`config.mk`:
```
export PLATFORM = asap7
export DESIGN_NAME = multicycle_ctrl_fsm_flat
export DESIGN_NICKNAME = d
export VERILOG_FILES = /design/src/rtl/multicycle_ctrl_fsm_if.sv /design/src/rtl/multicycle_ctrl_fsm.sv /design/src/flat_wrapper.sv
export SDC_FILE = /design/constraint.sdc
export NUM_CORES = 1
export LEC_CHECK = 0
export BUFFER_PORTS_ARGS = -buffer_cell BUFx4_ASAP7_75t_R
export CORE_MARGIN = 1
export CORE_UTILIZATION = 47
export CORNER = BC
export DETAILED_ROUTE_END_ITERATION = 10
export PLACE_DENSITY = 0.89
export SKIP_LAST_GASP = 1
export SYNTH_ARGS = -nofsm -noshare
export SYNTH_HDL_FRONTEND = slang
export SYNTH_SLANG_ARGS = --single-unit
```
`constraint.sdc`:
```
# times in ps, capacitances in fF
create_clock -name clk -period 270 [get_ports clk]
set_input_delay 27 -clock clk [delete_from_list [all_inputs] [get_ports clk]]
set_output_delay 27 -clock clk [all_outputs]
set_load 2 [all_outputs]
```
`src/rtl/multicycle_ctrl_fsm_if.sv`:
```
`default_nettype none
// ============================================================================
//  Module   : multicycle_ctrl_fsm_if
//  Purpose  : Bundles the multicycle controller's datapath-facing signals.
//             The master (controller) drives the controls; the slave
//             (datapath/memory/MDU side) drives the decode and handshake
//             inputs.
//  Revision : 1.0  initial release
// ============================================================================
interface multicycle_ctrl_fsm_if #(
  parameter int ALUOP_W = 2
);
  logic [6:0]         opcode;
  logic [6:0]         fetch_opcode;
  logic [6:0]         funct7;
  logic               mem_ready;
  logic               mdu_done;

  logic               PC_write_cond;
  logic               PC_write;
  logic               i_or_d;
  logic               mem_read;
  logic               mem_write;
  logic               mem_to_reg;
  logic               IR_write;
  logic               PC_source;
  logic               ALU_src_a;
  logic               reg_write;
  logic [1:0]         ALU_src_b;
  logic [ALUOP_W-1:0] ALU_op;
  logic               mem_req;
  logic               mdu_start;
  logic               mdu_to_reg;
  logic               is_ecall;
  logic               trap;
  logic [3:0]         state_dbg;

  modport master (
    input  opcode, fetch_opcode, funct7, mem_ready, mdu_done,
    output PC_write_cond, PC_write, i_or_d, mem_read, mem_write, mem_to_reg,
           IR_write, PC_source, ALU_src_a, reg_write, ALU_src_b, ALU_op,
           mem_req, mdu_start, mdu_to_reg, is_ecall, trap, state_dbg
  );

  modport slave (
    output opcode, fetch_opcode, funct7, mem_ready, mdu_done,
    input  PC_write_cond, PC_write, i_or_d, mem_read, mem_write, mem_to_reg,
           IR_write, PC_source, ALU_src_a, reg_write, ALU_src_b, ALU_op,
           mem_req, mdu_start, mdu_to_reg, is_ecall, trap, state_dbg
  );
endinterface
`default_nettype wire

```
`src/rtl/multicycle_ctrl_fsm.sv`:
```
`default_nettype none
// ============================================================================
//  Module   : multicycle_ctrl_fsm
//  Purpose  : Multicycle RV32 control FSM with variable-latency memory
//             handshake and timeout, multi-cycle MUL/DIV path, sticky HALT
//             on ECALL and sticky TRAP on illegal opcode or memory timeout.
//  Revision : 1.0  initial release
// ============================================================================
module multicycle_ctrl_fsm #(
  parameter int MEM_TIMEOUT = 255,
  parameter int MDU_EN      = 1,
  parameter int ALUOP_W     = 2
) (
  input  logic                  clk,
  input  logic                  reset,
  multicycle_ctrl_fsm_if.master bus
);

  localparam logic [6:0] OPC_LOAD   = 7'b0000011;
  localparam logic [6:0] OPC_STORE  = 7'b0100011;
  localparam logic [6:0] OPC_ARITH  = 7'b0110011;
  localparam logic [6:0] OPC_ARITHI = 7'b0010011;
  localparam logic [6:0] OPC_BRANCH = 7'b1100011;
  localparam logic [6:0] OPC_JAL    = 7'b1101111;
  localparam logic [6:0] OPC_JALR   = 7'b1100111;
  localparam logic [6:0] OPC_ECALL  = 7'b1110011;
  localparam logic [6:0] F7_MULDIV  = 7'b0000001;

  localparam logic [ALUOP_W-1:0] ALUOP_BR = ALUOP_W'(1);
  localparam logic [ALUOP_W-1:0] ALUOP_FN = ALUOP_W'(2);

  localparam int CNT_W = (MEM_TIMEOUT < 1) ? 1 : $clog2(MEM_TIMEOUT + 1);

  typedef enum logic [3:0] {
    S_FETCH    = 4'd0,  S_DECODE   = 4'd1,  S_MEM_ADDR = 4'd2,
    S_MEM_RD   = 4'd3,  S_MEM_WB   = 4'd4,  S_MEM_WR   = 4'd5,
    S_EXEC     = 4'd6,  S_RCOMPL   = 4'd7,  S_BRANCH   = 4'd8,
    S_HALT     = 4'd9,  S_EXEC_IMM = 4'd10, S_JAL      = 4'd11,
    S_JALR     = 4'd12, S_MDU_WAIT = 4'd13, S_TRAP     = 4'd14
  } state_t;

  state_t             state_q, state_d;
  logic [CNT_W-1:0]   wait_q, wait_d;
  logic               first_q;     // current cycle is the first one in state_q
  logic               mdu_sel_q;   // previous state was MDU_WAIT

  logic               pc_write_cond, pc_write, i_or_d, mem_read, mem_write;
  logic               mem_to_reg, ir_write, pc_source, alu_src_a, reg_write;
  logic [1:0]         alu_src_b;
  logic [ALUOP_W-1:0] alu_op;
  logic               mem_req, mdu_start, mdu_to_reg, is_ecall, trap;
  logic               timeout;

  // Timeout fires only while a request is outstanding and unanswered this cycle.
  assign timeout = mem_req && !bus.mem_ready && (wait_q == CNT_W'(MEM_TIMEOUT));

  // State, wait counter and entry/MDU bookkeeping registers.
  always_ff @(posedge clk) begin
    if (reset) begin
      state_q   <= S_FETCH;
      wait_q    <= '0;
      first_q   <= 1'b1;
      mdu_sel_q <= 1'b0;
    end else begin
      state_q   <= state_d;
      wait_q    <= wait_d;
      first_q   <= (state_d != state_q);
      mdu_sel_q <= (state_q == S_MDU_WAIT);
    end
  end

  // Next-state, per-state datapath controls and wait-counter update.
  always_comb begin
    state_d       = state_q;
    pc_write_cond = 1'b0;
    pc_write      = 1'b0;
    i_or_d        = 1'b0;
    mem_read      = 1'b0;
    mem_write     = 1'b0;
    mem_to_reg    = 1'b0;
    ir_write      = 1'b0;
    pc_source     = 1'b0;
    alu_src_a     = 1'b0;
    reg_write     = 1'b0;
    alu_src_b     = 2'b00;
    alu_op        = '0;
    mem_req       = 1'b0;
    mdu_start     = 1'b0;
    mdu_to_reg    = 1'b0;
    is_ecall      = 1'b0;
    trap          = 1'b0;

    case (state_q)
      S_FETCH: begin
        mem_req   = 1'b1;
        mem_read  = 1'b1;
        alu_src_b = 2'b01;
        ir_write  = bus.mem_ready;
        if (bus.mem_ready)
          state_d = (bus.fetch_opcode == OPC_JAL) ? S_JAL : S_DECODE;
        else if (timeout)
          state_d = S_TRAP;
      end
      S_DECODE: begin
        alu_src_b = 2'b10;
        pc_write  = 1'b1;
        pc_source = 1'b1;
        case (bus.opcode)
          OPC_LOAD, OPC_STORE: state_d = S_MEM_ADDR;
          OPC_ARITH: begin
            if (bus.funct7 == F7_MULDIV)
              state_d = (MDU_EN != 0) ? S_MDU_WAIT : S_TRAP;
            else
              state_d = S_EXEC;
          end
          OPC_ARITHI: state_d = S_EXEC_IMM;
          OPC_BRANCH: state_d = S_BRANCH;
          OPC_JALR:   state_d = S_JALR;
          OPC_ECALL:  state_d = S_HALT;
          default:    state_d = S_TRAP;
        endcase
      end
      S_MEM_ADDR: begin
        alu_src_a = 1'b1;
        alu_src_b = 2'b10;
        state_d   = (bus.opcode == OPC_LOAD) ? S_MEM_RD : S_MEM_WR;
      end
      S_MEM_RD: begin
        mem_req  = 1'b1;
        mem_read = 1'b1;
        i_or_d   = 1'b1;
        if (bus.mem_ready)  state_d = S_MEM_WB;
        else if (timeout)   state_d = S_TRAP;
      end
      S_MEM_WB: begin
        reg_write  = 1'b1;
        mem_to_reg = 1'b1;
        state_d    = S_FETCH;
      end
      S_MEM_WR: begin
        mem_req   = 1'b1;
        mem_write = 1'b1;
        i_or_d    = 1'b1;
        if (bus.mem_ready)  state_d = S_FETCH;
        else if (timeout)   state_d = S_TRAP;
      end
      S_EXEC, S_EXEC_IMM: begin
        alu_src_a = 1'b1;
        alu_op    = ALUOP_FN;
        alu_src_b = (state_q == S_EXEC_IMM) ? 2'b10 : 2'b00;
        state_d   = S_RCOMPL;
      end
      S_RCOMPL: begin
        reg_write  = 1'b1;
        mdu_to_reg = mdu_sel_q;
        state_d    = S_FETCH;
      end
      S_MDU_WAIT: begin
        mdu_start = first_q;
        if (bus.mdu_done) begin
          mdu_to_reg = 1'b1;
          state_d    = S_RCOMPL;
        end
      end
      S_BRANCH: begin
        alu_src_a     = 1'b1;
        alu_op        = ALUOP_BR;
        pc_write_cond = 1'b1;
        pc_source     = 1'b1;
        state_d       = S_FETCH;
      end
      S_JAL: begin
        alu_src_b = 2'b10;
        pc_write  = 1'b1;
        reg_write = 1'b1;
        state_d   = S_FETCH;
      end
      S_JALR: begin
        alu_src_a = 1'b1;
        alu_src_b = 2'b10;
        alu_op    = ALUOP_FN;
        pc_write  = 1'b1;
        state_d   = S_RCOMPL;
      end
      S_HALT:  is_ecall = 1'b1;
      S_TRAP:  trap     = 1'b1;
      default: state_d  = S_TRAP;
    endcase

    // Counter restarts on each new access and counts unanswered request cycles.
    wait_d = wait_q;
    if ((state_d != state_q) &&
        (state_d == S_FETCH || state_d == S_MEM_RD || state_d == S_MEM_WR))
      wait_d = '0;
    else if (mem_req && !bus.mem_ready)
      wait_d = wait_q + CNT_W'(1);
  end

  assign bus.PC_write_cond = pc_write_cond;
  assign bus.PC_write      = pc_write;
  assign bus.i_or_d        = i_or_d;
  assign bus.mem_read      = mem_read;
  assign bus.mem_write     = mem_write;
  assign bus.mem_to_reg    = mem_to_reg;
  assign bus.IR_write      = ir_write;
  assign bus.PC_source     = pc_source;
  assign bus.ALU_src_a     = alu_src_a;
  assign bus.reg_write     = reg_write;
  assign bus.ALU_src_b     = alu_src_b;
  assign bus.ALU_op        = alu_op;
  assign bus.mem_req       = mem_req;
  assign bus.mdu_start     = mdu_start;
  assign bus.mdu_to_reg    = mdu_to_reg;
  assign bus.is_ecall      = is_ecall;
  assign bus.trap          = trap;
  assign bus.state_dbg     = state_q;

endmodule
`default_nettype wire
```
`src/flat_wrapper.sv`:
```
// flat-port wrapper written by rule: the top's interface ports become plain ports
module multicycle_ctrl_fsm_flat 
#(
  parameter int MEM_TIMEOUT = 255,
  parameter int MDU_EN      = 1,
  parameter int ALUOP_W     = 2
)
  (clk, reset, bus_opcode, bus_fetch_opcode, bus_funct7, bus_mem_ready, bus_mdu_done, bus_PC_write_cond, bus_PC_write, bus_i_or_d, bus_mem_read, bus_mem_write, bus_mem_to_reg, bus_IR_write, bus_PC_source, bus_ALU_src_a, bus_reg_write, bus_ALU_src_b, bus_ALU_op, bus_mem_req, bus_mdu_start, bus_mdu_to_reg, bus_is_ecall, bus_trap, bus_state_dbg);
  multicycle_ctrl_fsm_if #(.ALUOP_W(ALUOP_W)) bus_i ();
  input  logic clk;
  input  logic reset;
  input wire logic [$bits(bus_i.opcode)-1:0] bus_opcode;
  input wire logic [$bits(bus_i.fetch_opcode)-1:0] bus_fetch_opcode;
  input wire logic [$bits(bus_i.funct7)-1:0] bus_funct7;
  input wire logic [$bits(bus_i.mem_ready)-1:0] bus_mem_ready;
  input wire logic [$bits(bus_i.mdu_done)-1:0] bus_mdu_done;
  output wire logic [$bits(bus_i.PC_write_cond)-1:0] bus_PC_write_cond;
  output wire logic [$bits(bus_i.PC_write)-1:0] bus_PC_write;
  output wire logic [$bits(bus_i.i_or_d)-1:0] bus_i_or_d;
  output wire logic [$bits(bus_i.mem_read)-1:0] bus_mem_read;
  output wire logic [$bits(bus_i.mem_write)-1:0] bus_mem_write;
  output wire logic [$bits(bus_i.mem_to_reg)-1:0] bus_mem_to_reg;
  output wire logic [$bits(bus_i.IR_write)-1:0] bus_IR_write;
  output wire logic [$bits(bus_i.PC_source)-1:0] bus_PC_source;
  output wire logic [$bits(bus_i.ALU_src_a)-1:0] bus_ALU_src_a;
  output wire logic [$bits(bus_i.reg_write)-1:0] bus_reg_write;
  output wire logic [$bits(bus_i.ALU_src_b)-1:0] bus_ALU_src_b;
  output wire logic [$bits(bus_i.ALU_op)-1:0] bus_ALU_op;
  output wire logic [$bits(bus_i.mem_req)-1:0] bus_mem_req;
  output wire logic [$bits(bus_i.mdu_start)-1:0] bus_mdu_start;
  output wire logic [$bits(bus_i.mdu_to_reg)-1:0] bus_mdu_to_reg;
  output wire logic [$bits(bus_i.is_ecall)-1:0] bus_is_ecall;
  output wire logic [$bits(bus_i.trap)-1:0] bus_trap;
  output wire logic [$bits(bus_i.state_dbg)-1:0] bus_state_dbg;
  assign bus_i.opcode = bus_opcode;
  assign bus_i.fetch_opcode = bus_fetch_opcode;
  assign bus_i.funct7 = bus_funct7;
  assign bus_i.mem_ready = bus_mem_ready;
  assign bus_i.mdu_done = bus_mdu_done;
  assign bus_PC_write_cond = bus_i.PC_write_cond;
  assign bus_PC_write = bus_i.PC_write;
  assign bus_i_or_d = bus_i.i_or_d;
  assign bus_mem_read = bus_i.mem_read;
  assign bus_mem_write = bus_i.mem_write;
  assign bus_mem_to_reg = bus_i.mem_to_reg;
  assign bus_IR_write = bus_i.IR_write;
  assign bus_PC_source = bus_i.PC_source;
  assign bus_ALU_src_a = bus_i.ALU_src_a;
  assign bus_reg_write = bus_i.reg_write;
  assign bus_ALU_src_b = bus_i.ALU_src_b;
  assign bus_ALU_op = bus_i.ALU_op;
  assign bus_mem_req = bus_i.mem_req;
  assign bus_mdu_start = bus_i.mdu_start;
  assign bus_mdu_to_reg = bus_i.mdu_to_reg;
  assign bus_is_ecall = bus_i.is_ecall;
  assign bus_trap = bus_i.trap;
  assign bus_state_dbg = bus_i.state_dbg;
  multicycle_ctrl_fsm #(.MEM_TIMEOUT(MEM_TIMEOUT), .MDU_EN(MDU_EN), .ALUOP_W(ALUOP_W)) u_core (.clk(clk), .reset(reset), .bus(bus_i));
endmodule
```
==> out/results.ini <==
[run_status]
result_of_the_run=complete, no violations

[global_route]
grt.total_usage=0.08044
grt_start_max_net_pins=18
grt_pass1_vias=1711
grt.overflow.total=0
wire_length_of_the_first_global_routing_pass_um=737

[power_and_ir_drop]
power_report.internal_total_mw=0.4743
max-vdd-ir-drop_mv=8.803
cellLeakagePower_nw=20.23
netSwitchingFraction=0.4034
total_power_consumption_mw=0.7950
sequentialPowerShare=0.146
power.share.combinational=0.805
power_switching_mw=0.3206
cell_pwr_density_nw_per_um2=29270
clock_network_fraction_of_total_power=0.049

[timing]
slew_viol_final=0
setup_violations=0
rsz0062_at_grt=false
layout_worst_path_cycle_share=0.9818
fin_setup_tns_ps=0
finalWorstPathRequiredPeriod_ps=265.1
timing.max_slew.rel_slack=0.7980
actual_transition_at_the_worst_max_transition_pin_ps=64.63
fmax_mhz=3772
hold_violations=0
worst_clock_skew_ps=2.206
post-route-worst-setup-slack_ps=4.917

[logic_synthesis]
synth_warnings=1
synth.top_cells.by_count=DFFHQNx1, AND3x1, NOR2x1, OR3x1
netlist_area_um2=19.46
most_common_cell_in_the_synthesized_netlist=DFFHQNx1
postSynthRegisterBits=14
synth_async_sr_flop_share=0
unique_cell_type_count_in_the_yosys_netlist=34
synth.area.top_cells=DFFHQNx1, AND3x1, NOR2x1
ys_seq_area_frac=0.2097
postSynthCellCount=166
synthFlopType=DFFHQNx1
yosysTopAreaCellShare=0.2097
syn_nets=191
avgSynthCellArea_um2=0.1173
post-synth-top-area-cell=DFFHQNx1

[cells_and_area]
area_added_between_synthesis_and_finish_pct=39.55
fraction_of_final_layout_cells_sized_beyond_drive_strength_1=0.5328
multi_input_area_um2=13.78
layout.nets=256
instances_no_fill=275
seqCellArea_um2=4.082
insertedDiodeCount=0
n_fill_cell=214

[route]
detailroute.via_count=1833
wl_um=467
detailedRoute.firstPassIterationCount=4
remaining_drc_errors=0
average_wire_per_standard_cell_um=1.698
routed_via_density=6.665
drtAntennaViolNets=0
drt_iter0_markers=44

[setup_path]
setup.worst_path.end_class=flip-flop
slowest_stage=DFFHQNx1
timing.critical_path.from_type=flip-flop
critical-path-top-delay-family=compound AO/OA/AOI/OAI gates
crit_path_cell_trace=BUFx6f > AND3x1 > AO21x1 > AND4x2 > AO221x1 > AOI21x1 > OA222x2 > AND5x2 > OA211x2
worst_ep_required_time_ps=293
crit_path_max_fanout=14
critical_path_class=flip-flop to flip-flop
crit_buf_inv=1
critical_path_arrival_ps=288
critical-path-max-stage-delay_ps=44

[clock_network]
ctsLongestPathBuffers=2
cts_buffers=3
ctsRootBufferMaster=BUFx2
worst_skew_pair.late_latency_ps=31
cts.htree.levels=1
tritoncts_num_sinks=14
cts-hold-fix-buffers=0
clk_transition_reported_paths_ps=18
cts_tree=built

[placed_design]
io_buffers=47
place_worst_setup_slack_ps=1.339
gpl.final_weighted_congestion=0.5067
dp_hpwl_um=376.5
placed_cells_incl_taps=269

[min_path]
worstHoldPathType=input port to flip-flop

[flow_run]
max-cap-violations=0

[floorplan]
placeableCoreArea_um2=39.57
io_pins=48
row_cnt=23
die_h_um=8.435
fp.dieW_um=8.435
start_util=0.4919
die_area_um2=71.15

## per-stage QoR
step | instance area (um^2) | hold slack [ps] | util
2_1_floorplan | 19.46 | 23.40 | -
3_3_place_gp | 26.67 | 45.04 | 0.6739
3_5_place_dp | 26.67 | 45.15 | 0.6739
4_1_cts | 26.89 | 10.10 | 0.6794
5_1_grt | 27.16 | 9.566 | 0.6864
6_report | 27.16 | 10.67 | 0.6864
## timing repair
| item | 4_1_cts | 5_1_grt |
|---|---|---|
| resized for setup | 0 | 1 |
| setup buffers | 0 | 3 |
| endpoints found under the setup margin | 0 | 6 |
## cell families after synthesis
group / synth area share
xor+xnor: 0.09139
compound gates: 0.2449
buf+inv: 0.08240
simple gates: 0.3715
flops: 0.2097
## final timing paths
kind | startpoint | endpoint | slack, ps | cells after the start
min reg2reg | u_core.wait_q[7] | u_core.wait_q[7] | 49 | 2
max | u_core.bus.state_dbg[1] | u_core.wait_q[5] | 5 | 9
min | reset | u_core.bus.state_dbg[3] | 11 | 2
max reg2reg | u_core.bus.state_dbg[1] | u_core.wait_q[5] | 5 | 9
## power by group through the flow
stage          registers (mW)  clock network (mW)  logic [mW]
3_5_place_dp            0.120                   0       0.625
5_1_grt                 0.117              0.0408       0.660
3_3_place_gp            0.119                   0       0.622
6_report                0.116              0.0389       0.640
4_1_cts                 0.116              0.0388       0.627
2_1_floorplan           0.119                   0       0.441
## flip-flops by register name, summed over array words and instances, names as in the netlist
name                  cells
u_core.bus.state_dbg      4
u_core.first_q            1
u_core.mdu_sel_q          1
u_core.wait_q             8
## final cells by class
cell class              count  area share
multi-input cells         128      0.5072
repair buffers             71      0.2625
flip-flops and latches     14      0.1503
well taps                  46     0.04938
inverters                  13     0.02254
clock buffers               3    0.008052
## metal layers
metal / global-route usage / up-vias / routed length (um)
M3: 0.1686 / 136 / 224
M7: 0 / - / 0
M2: 0.1708 / 936 / 157
M1: - / 729 / -
M6: 0 / 0 / 0
M5: 0.02268 / 0 / 24
M4: 0.02761 / 32 / 59
## placed cells by master, fill, tap and decap left out
cell type	synthesis	layout
XOR2x1	1	1
BUFx3	1	20
AND5x2	1	1
AOI211x1	2	2
AO32x1	3	3
BUFx2	7	3
AND5x1	2	2
BUFx4	0	47
NOR2x1	12	12
AND3x1	13	13
OR2x2	6	6
XOR2x2	5	5
AND4x1	5	5
OA222x2	1	1
AND2x2	9	9
BUFx6f	2	4
NAND2x1	4	4
INVx3	0	1
OR4x1	5	5
NAND3x1	1	1
AOI21x1	4	4
DFFHQNx1	14	14
OA21x2	9	9
AO221x1	2	2
OR5x1	1	1
AOI221x1	1	1
OR3x1	12	12
INVx2	2	1
XNOR2x2	5	5
AO21x1	11	11
INVx1	11	11
OA211x2	7	7
NOR3x1	1	1
AND4x2	3	3
OAI21x1	2	2
Power figures use the tool's default switching activity.
